## config.mk

```make
export PLATFORM = ihp-sg13g2
export DESIGN_NAME = window_gen_3x3
export DESIGN_NICKNAME = d
export VERILOG_FILES = /design/src/rtl/window_gen_3x3_pkg.sv /design/src/rtl/window_gen_3x3_line_buf_ram.sv /design/src/rtl/window_gen_3x3.sv
export SDC_FILE = /design/constraint.sdc
export NUM_CORES = 1
export LEC_CHECK = 0
export BUFFER_PORTS_ARGS = -buffer_cell sg13g2_buf_2
export CAP_MARGIN = 20
export CELL_PAD_IN_SITES_DETAIL_PLACEMENT = 1
export CELL_PAD_IN_SITES_GLOBAL_PLACEMENT = 2
export CORE_MARGIN = 20
export CORE_UTILIZATION = 44
export DETAILED_ROUTE_END_ITERATION = 6
export GPL_TIMING_DRIVEN = 1
export MAX_ROUTING_LAYER = Metal4
export PLACE_DENSITY_LB_ADDON = 0.1
export SETUP_SLACK_MARGIN = 0.3
export SLEW_MARGIN = 20
export SYNTH_ARGS = -nofsm -noshare
export SYNTH_HDL_FRONTEND = slang
export SYNTH_SLANG_ARGS = --single-unit
```

## constraint.sdc

```tcl
create_clock -name clk -period 1.5 [get_ports clk]
set_clock_uncertainty 0.1 [all_clocks]
set_input_delay 0.225 -clock clk [delete_from_list [all_inputs] [get_ports clk]]
set_output_delay 0.225 -clock clk [all_outputs]
set_load 0.02 [all_outputs]
```

## src/rtl/window_gen_3x3_pkg.sv

```systemverilog
// Constants shared by the 3x3 window producer and the convolution MAC.
// Window packing: p0 (MSB) is top-left, p8 (LSB) is bottom-right, row-major.
package window_gen_3x3_pkg;

  localparam int WG_DATA_WIDTH = 8;
  localparam int WG_KERNEL     = 3;
  localparam int WG_WIN_PIX    = WG_KERNEL * WG_KERNEL;
  localparam int WG_WIN_BITS   = WG_DATA_WIDTH * WG_WIN_PIX;

  // p-index of the pixel at (row, col) inside the window, row 0 = oldest line
  function automatic int wg_p_index(input int row, input int col);
    return row * WG_KERNEL + col;
  endfunction

  // LSB position of pixel p inside a packed window of dw-bit pixels
  function automatic int wg_p_lsb(input int p, input int dw);
    return (WG_WIN_PIX - 1 - p) * dw;
  endfunction

endpackage

```

## src/rtl/window_gen_3x3_line_buf_ram.sv

```systemverilog
// One image line of pixel storage: synchronous write, combinational read.
// Latency: read 0 clk, write lands on the clock edge; no backpressure.
module line_buf_ram #(
  parameter int DEPTH = 8,
  parameter int WIDTH = 8,
  parameter int AW    = (DEPTH > 1) ? $clog2(DEPTH) : 1
) (
  input  logic             i_clk,
  input  logic             i_wr_en,
  input  logic [AW-1:0]    i_addr,
  input  logic [WIDTH-1:0] i_wr_dat,
  output logic [WIDTH-1:0] o_rd_dat
);

  logic [WIDTH-1:0] r_mem [DEPTH];

  // Contents are never reset; the top only exposes data rewritten since reset.
  always_ff @(posedge i_clk) begin
    if (i_wr_en) begin
      r_mem[i_addr] <= i_wr_dat;
    end
  end

  assign o_rd_dat = r_mem[i_addr];

endmodule

```

## src/rtl/window_gen_3x3.sv

```systemverilog
// Raster pixel stream in, packed 3x3 interior windows out; 1 clk latency.
// No backpressure: every pix_valid cycle accepts a pixel, idle cycles hold all state.
module window_gen_3x3
  import window_gen_3x3_pkg::*;
#(
  parameter int DATA_WIDTH  = WG_DATA_WIDTH,
  parameter int KERNEL_SIZE = WG_KERNEL,
  parameter int IMG_WIDTH   = 8,
  parameter int IMG_HEIGHT  = 8
) (
  input  logic                             clk,
  input  logic                             rst_n,
  input  logic [DATA_WIDTH-1:0]            pix_in,
  input  logic                             pix_valid,
  input  logic                             sof_in,
  output logic [DATA_WIDTH*WG_WIN_PIX-1:0] window_out,
  output logic                             win_valid,
  output logic                             frame_done
);

  localparam int CW = (IMG_WIDTH  > 1) ? $clog2(IMG_WIDTH)  : 1;
  localparam int RW = (IMG_HEIGHT > 1) ? $clog2(IMG_HEIGHT) : 1;
  localparam logic [CW-1:0] COL_LAST  = CW'(IMG_WIDTH - 1);
  localparam logic [RW-1:0] ROW_LAST  = RW'(IMG_HEIGHT - 1);
  localparam logic [CW-1:0] COL_FIRST = CW'(WG_KERNEL - 1);
  localparam logic [RW-1:0] ROW_FIRST = RW'(WG_KERNEL - 1);

  generate
    if (KERNEL_SIZE != 3) begin : g_bad_kernel
      $error("window_gen_3x3: only KERNEL_SIZE = 3 is supported");
    end
    if (IMG_WIDTH < 3 || IMG_HEIGHT < 3) begin : g_bad_image
      $error("window_gen_3x3: IMG_WIDTH and IMG_HEIGHT must be >= 3");
    end
  endgenerate

  logic [CW-1:0] r_col;
  logic [RW-1:0] r_row;
  logic [CW-1:0] w_col;
  logic [RW-1:0] w_row;
  logic [CW-1:0] w_col_nxt;
  logic [RW-1:0] w_row_nxt;
  logic          w_sof;
  logic          w_win_pos;
  logic          w_last_pix;

  logic [DATA_WIDTH-1:0] w_lb1_rd;
  logic [DATA_WIDTH-1:0] w_lb2_rd;

  // Index 2 is the leftmost (oldest) column, index 0 the newest.
  logic [2:0][DATA_WIDTH-1:0] r_top, r_mid, r_bot;
  logic [2:0][DATA_WIDTH-1:0] w_top_nxt, w_mid_nxt, w_bot_nxt;

  // A qualified start-of-frame overrides the counters for this very pixel.
  assign w_sof = sof_in & pix_valid;
  assign w_col = w_sof ? '0 : r_col;
  assign w_row = w_sof ? '0 : r_row;

  assign w_win_pos  = (w_row >= ROW_FIRST) && (w_col >= COL_FIRST);
  assign w_last_pix = (w_row == ROW_LAST) && (w_col == COL_LAST);

  always_comb begin
    w_col_nxt = w_col + CW'(1);
    w_row_nxt = w_row;
    if (w_col == COL_LAST) begin
      w_col_nxt = '0;
      w_row_nxt = (w_row == ROW_LAST) ? '0 : w_row + RW'(1);
    end
  end

  line_buf_ram #(
    .DEPTH (IMG_WIDTH),
    .WIDTH (DATA_WIDTH)
  ) u_lb1 (
    .i_clk    (clk),
    .i_wr_en  (pix_valid),
    .i_addr   (w_col),
    .i_wr_dat (pix_in),
    .o_rd_dat (w_lb1_rd)
  );

  line_buf_ram #(
    .DEPTH (IMG_WIDTH),
    .WIDTH (DATA_WIDTH)
  ) u_lb2 (
    .i_clk    (clk),
    .i_wr_en  (pix_valid),
    .i_addr   (w_col),
    .i_wr_dat (w_lb1_rd),
    .o_rd_dat (w_lb2_rd)
  );

  assign w_top_nxt = {r_top[1:0], w_lb2_rd};
  assign w_mid_nxt = {r_mid[1:0], w_lb1_rd};
  assign w_bot_nxt = {r_bot[1:0], pix_in};

  always_ff @(posedge clk or negedge rst_n) begin
    if (!rst_n) begin
      r_col <= '0;
      r_row <= '0;
      r_top <= '0;
      r_mid <= '0;
      r_bot <= '0;
    end else if (pix_valid) begin
      r_col <= w_col_nxt;
      r_row <= w_row_nxt;
      r_top <= w_top_nxt;
      r_mid <= w_mid_nxt;
      r_bot <= w_bot_nxt;
    end
  end

  // window_out only reloads on a strobe, so it holds the last valid window.
  always_ff @(posedge clk or negedge rst_n) begin
    if (!rst_n) begin
      window_out <= '0;
      win_valid  <= 1'b0;
      frame_done <= 1'b0;
    end else begin
      win_valid  <= 1'b0;
      frame_done <= 1'b0;
      if (pix_valid) begin
        frame_done <= w_last_pix;
        if (w_win_pos) begin
          win_valid  <= 1'b1;
          window_out <= {w_top_nxt, w_mid_nxt, w_bot_nxt};
        end
      end
    end
  end

endmodule
```

# Yosys cells after proc, flatten, opt, wreduce, memory -nomap -nowiden
# Memories as Yosys holds them, arrays and structs flattened.
# Index checks and enable logic that the tools add are counted.
[word_totals]
register_bits = 128
mem_bits_rw = 128
in_bits = 12
output_inout_bits = 74
word_cells = 33
mem_count = 2
[op_classes]
n_addsub = 2
order_cmp = 2
eq_ne = 2
mux = 10
n_bitwise = 1
reduce_logical = 3
[memory_table]
columns = ["name", "depth", "width", "read_ports", "rd_clocked_by_memory_dff", "write_ports", "line_no", "source"]
rows = [
  ["u_lb1.r_mem", 8, 8, 1, 0, 1, "window_gen_3x3_line_buf_ram.sv:15", "logic [WIDTH-1:0] r_mem [DEPTH];"],
  ["u_lb2.r_mem", 8, 8, 1, 0, 1, "window_gen_3x3_line_buf_ram.sv:15", ""],
]
[op_table]
columns = ["operator", "count"]
rows = [
  ["$mux W3", 5],
  ["$add A3 B1 Y3 const B", 2],
  ["$eq A3 B3 Y1 const B", 2],
  ["$ge A3 B2 Y1 const B", 2],
  ["$mux W1", 5],
  ["$logic_and A1 B1 Y1", 2],
  ["$reduce_and A2 Y1", 1],
  ["$and A1 B1 Y1", 1],
]

# Longest topological paths before layout
[depth]
word_depth = 6
depth_mapped = 9
mapped_depth_nobuf = 5

# By module
# From an unflattened synthesis, not the netlist that was laid out.
[hier_totals]
cells_unflattened = 725
hier_area_um2 = 20173.6
[by_module_without_submodules]
columns = ["mod", "n_inst", "cells_each", "area_per_inst_um2"]
rows = [
  ["window_gen_3x3", 1, 296, 9179.0],
  ["line_buf_ram (u_lb2)", 1, 219, 5515.4],
  ["line_buf_ram (u_lb1)", 1, 210, 5479.2],
]

# Worst setup path before layout
# No wires, ideal clock.
[synth_path]
kind = "input to register"
startpoint = "input pix_valid"
endpoint = "register window_out[5]"
arrival_ns = 0.917
required_ns = 1.278
path_slack_ns = 0.360
cell_stages = 8
path_buffers = 4
cell_sequence = "buf_8 nand2b_2 buf_4 or3_1 buf_8 inv_8 buf_8 mux2_1"
[synth_via]
elab_chain_cells = 5
[synth_lines]
columns = ["element", "line_no", "source"]
rows = [
  ["from (decl)", "window_gen_3x3.sv:14", "input logic pix_valid,"],
  ["$and A1 B1 Y1", "window_gen_3x3.sv:55", "assign w_sof = sof_in & pix_valid;"],
  ["$mux W3 (on tied branches)", "window_gen_3x3.sv:57, window_gen_3x3.sv:56", ""],
  ["$ge A3 B2 Y1", "window_gen_3x3.sv:59", "assign w_win_pos = (w_row >= ROW_FIRST) && (w_col >= COL_FIRST);"],
  ["$logic_and A1 B1 Y1", "window_gen_3x3.sv:59", ""],
  ["$reduce_and A2 Y1 (no line) *", "-", ""],
  ["to (signal assigned)", "window_gen_3x3.sv:126", "window_out <= {w_top_nxt, w_mid_nxt, w_bot_nxt};"],
  ["to (decl)", "window_gen_3x3.sv:16", "output logic [DATA_WIDTH*WG_WIN_PIX-1:0] window_out,"],
]
# Every way passes the cells marked *; elsewhere a longest branch is shown, timed or not.
# A chain may end at the register's enable or synchronous reset.

# Final worst setup path
[layout_path]
startpoint = "register r_col[2]"
endpoint = "register window_out[67]"
[layout_via]
elab_chain_cells = 4
[layout_lines]
columns = ["element", "line_no", "source"]
rows = [
  ["from (decl)", "window_gen_3x3.sv:37", "logic [CW-1:0] r_col;"],
  ["from (signal assigned)", "window_gen_3x3.sv:105", "r_col <= w_col_nxt;"],
  ["$mux W3", "window_gen_3x3.sv:56", "assign w_col = w_sof ? '0 : r_col;"],
  ["$ge A3 B2 Y1", "window_gen_3x3.sv:59", ""],
  ["$logic_and A1 B1 Y1", "window_gen_3x3.sv:59", ""],
  ["$reduce_and A2 Y1 (no line)", "-", ""],
]
# No other way between the ends.

==> summary.txt <==
Outcome
  – Status: completed

Critical path
  – Crit path max fanout: 8
  – Worst Setup Start Kind: register
  – Cell at the slowest stage of the critical path: dfrbpq_2
  – Top delay family on crit path: buffers and inverters
  – Req. time, crit path: between 1.5 and 2 ns
  – Crit path cell chain: buf_2 > nor2_2 > or3_1 > buf_8 > buf_4 > buf_16 > buf_2 > mux2_1
  – Critical path data arrival time: roughly 1.5 ns
  – Most Frequent Cell on Critical Path: buf_2
  – Critical path's largest stage delay: around 0.23 ns
  – Setup CP Type: register to register
  – Crit. End Element: register
  – Bufs and invs on worst path: 5

Placement
  – DP HPWL: 32780 um
  – Port-buffer cells: between 80 and 90
  – RePlAce Congestion: roughly 0.6

Pwr
  – Leak: roughly 1400 nW
  – Worst VDD drop: 12.53 mV
  – PD cells: ~740 mW/mm^2

Yosys
  – Ranking of synthesized cells by area: dfrbpq_1, mux2_1, o21ai_1
  – Post-synth top area share: 0.5879
  – Synthesis Warnings: 1
  – Leading area contributor after synthesis: dfrbpq_1
  – Top-count cell post-synth: dfrbpq_1
  – Top FF cell, synth: dfrbpq_1
  – Synth Cell Area: roughly 0.021 mm^2
  – Post-synthesis cell type count: 38
  – Yosys reg bits: roughly 260
  – Average cell area after synthesis: approximately 22 um^2
  – Register area share after synthesis: 0.5879
  – Cells after synthesis: 970
  – Synth top cells by count: dfrbpq_1, mux2_1, nand2_1

Floorplan
  – Ports: 86
  – Well Taps: 0
  – Total die area: between 0.06 and 0.07 mm^2
  – Die Wd: roughly 260 um
  – Die H: ~260 um
  – # rows: 57
  – Core area: ~0.047 mm^2
  – Starting Density: 0.4504

STA
  – Final hold vios: 0
  – Final setup viols: 0
  – Hold WS: approximately 0.036 ns
  – Max-fanout violation count: 0
  – Rel. slew slack: 0.8655
  – Worst slew pin tran: between 0.3 and 0.4 ns
  – Fin crit period: about 1.4 ns
  – Achievable Freq: a little over 0.7 GHz
  – Max Slew Vio Count: 0
  – Crit share post-route: 0.9171
  – RSZ-0062 raised after global routing: yes

Global routing
  – Pin count of the biggest net entering global routing: 9
  – First-pass GRT wire length: between 60000 and 70000 um
  – Initial antenna violation count: 0
  – Total GRT Usage: 0.1155
  – GRT overflow: 0
  – Vias in the first global route: about 9000

Clock network
  – Max H-tree Level: 3
  – Worst-Skew Late Latency: roughly 0.3 ns
  – Clock sinks: 256
  – CTS tree: done
  – Total CTS buffers: 41
  – Max clock buf depth: 3
  – Root Driver: buf_8
  – Hold-fix buffers, CTS: 0
  – Clock transition at path regs: approximately 0.030 ns

Cells and area
  – Synthesis-to-finish area growth: 26.93%
  – Share of cells above drive strength 1: 0.2513
  – Final net count: 1407
  – Post-layout util: 0.5717
  – N_diodes: 0

Route
  – DRT antenna net count: 0
  – DR vias: roughly 8000
  – Metal3 WL: 19560 um
  – DRC: 0
  – DR WL Metal4: ~440 um
  – Drt wl/cell: approximately 32 um
  – Final wirelength: 44190 um
  – DR pass1 iterations: 4
  – Mean number of vias per cell: ~6
  – Starting DRT DRC Count: 363
  – Metal2 Wirelength: ~24000 um

Run
  – Max Cap Violations: 0

Hold path
  – Hold Crit Class: input pin to register
sequential cells by signal, indices dropped and copies added, names as in the netlist:
name,count
r_mid,16
r_bot,16
r_row,3
window_out,72
u_lb1.r_mem,64
r_top,16
frame_done,1
u_lb2.r_mem,64
win_valid,1
r_col,3
cell families (layout without fill, tap and decap cells):
| kind of cell | after synthesis | after routing | synth area share |
|---|---|---|---|
| xor gates and xnor gates | 3 | 3 | 0.002041 |
| other | 1 | 128 | 0.0003402 |
| muxes | 166 | 166 | 0.1412 |
| DFF | 256 | 256 | 0.5879 |
| and+or+nand+nor | 263 | 263 | 0.1190 |
| AOI/OAI and AO/OA | 145 | 145 | 0.06698 |
| buffers and inverters | 136 | 432 | 0.08259 |
metal layers:
metal / global-route usage / vias up / share of wire
Metal2: 0.2039 / 3774 / 0.55
Metal4: 0 / 0 / 0.0098
Metal3: 0.1366 / 75 / 0.44
Metal1: - / 4326 / -
Metal5: - / - / 0
cells in the final DEF, fill, tap and decap left out, types with 23 or more instances in the layout:
| cell | netlist | layout |
|---|---|---|
| mux2_1 | 166 | 165 |
| inv_1 | 39 | 38 |
| a22oi_1 | 25 | 25 |
| tiehi | 1 | 128 |
| buf_8 | 26 | 62 |
| nand3_1 | 24 | 24 |
| nor2_1 | 27 | 23 |
| buf_1 | 12 | 117 |
| dfrbpq_1 | 256 | 253 |
| o21ai_1 | 89 | 89 |
| buf_16 | 5 | 47 |
| buf_2 | 29 | 137 |
| nand2_1 | 90 | 85 |
| buf_4 | 23 | 28 |
power breakdown:
part / internal (W) / switching [W]
clock network: 0.00354 / 0.00197
registers: 0.0111 / 0.000496
logic: 0.00153 / 0.00131
total: 0.0161 / 0.00377
area by class of cell:
type | instances | area (um^2)
clock buffer | 41 | 1664
tie | 128 | 929.0
multi-input combinational | 577 | 7252
sequential | 256 | 12550
inverter | 41 | 259.5
timing repair buffer | 350 | 4429
fill | 2789 | 20290
final timing paths:
path | start | slack, ns | depth (start not counted) | end
worst max register to register | r_col[2]$_DFFE_PN0P_ | 0.12 | 8 | window_out[67]$_DFFE_PN0P_
min in group asynchronous | rst_n | 0.10 | 1 | r_bot[7]$_DFFE_PN0P_
worst min-delay path | pix_in[4] | 0.04 | 2 | u_lb1.r_mem[6][4]$_DFFE_PP_
max in group asynchronous | rst_n | 0.73 | 3 | r_top[13]$_DFFE_PN0P_
worst max-delay path | r_col[2]$_DFFE_PN0P_ | 0.12 | 8 | window_out[67]$_DFFE_PN0P_
worst min register to register | window_out[34]$_DFFE_PN0P_ | 0.18 | 2 | window_out[34]$_DFFE_PN0P_
timing repair:
action / in CTS / in global routing
cloned: 0 / 0
gates resized for setup: 68 / 127
endpoints found under the setup margin: 194 / 191
pin swaps: 38 / 66
setup buffers: 21 / 46
through the flow:
step	setup slack [ns]	setup TNS, ns	power (W)	cells	instance area, um^2
6_report	0.1244	0	0.01992	1393	27080
5_1_grt	0.08202	0	0.02063	1393	27080
4_1_cts	0.1601	0	0.01975	1347	25720
3_5_place_dp	-0.09624	-0.4818	0.01405	1285	23530
3_3_place_gp	-0.01976	-0.08609	0.01396	1285	23530
2_1_floorplan	0.3604	0	0.01319	1097	22260
Power figures use the tool's default switching activity.
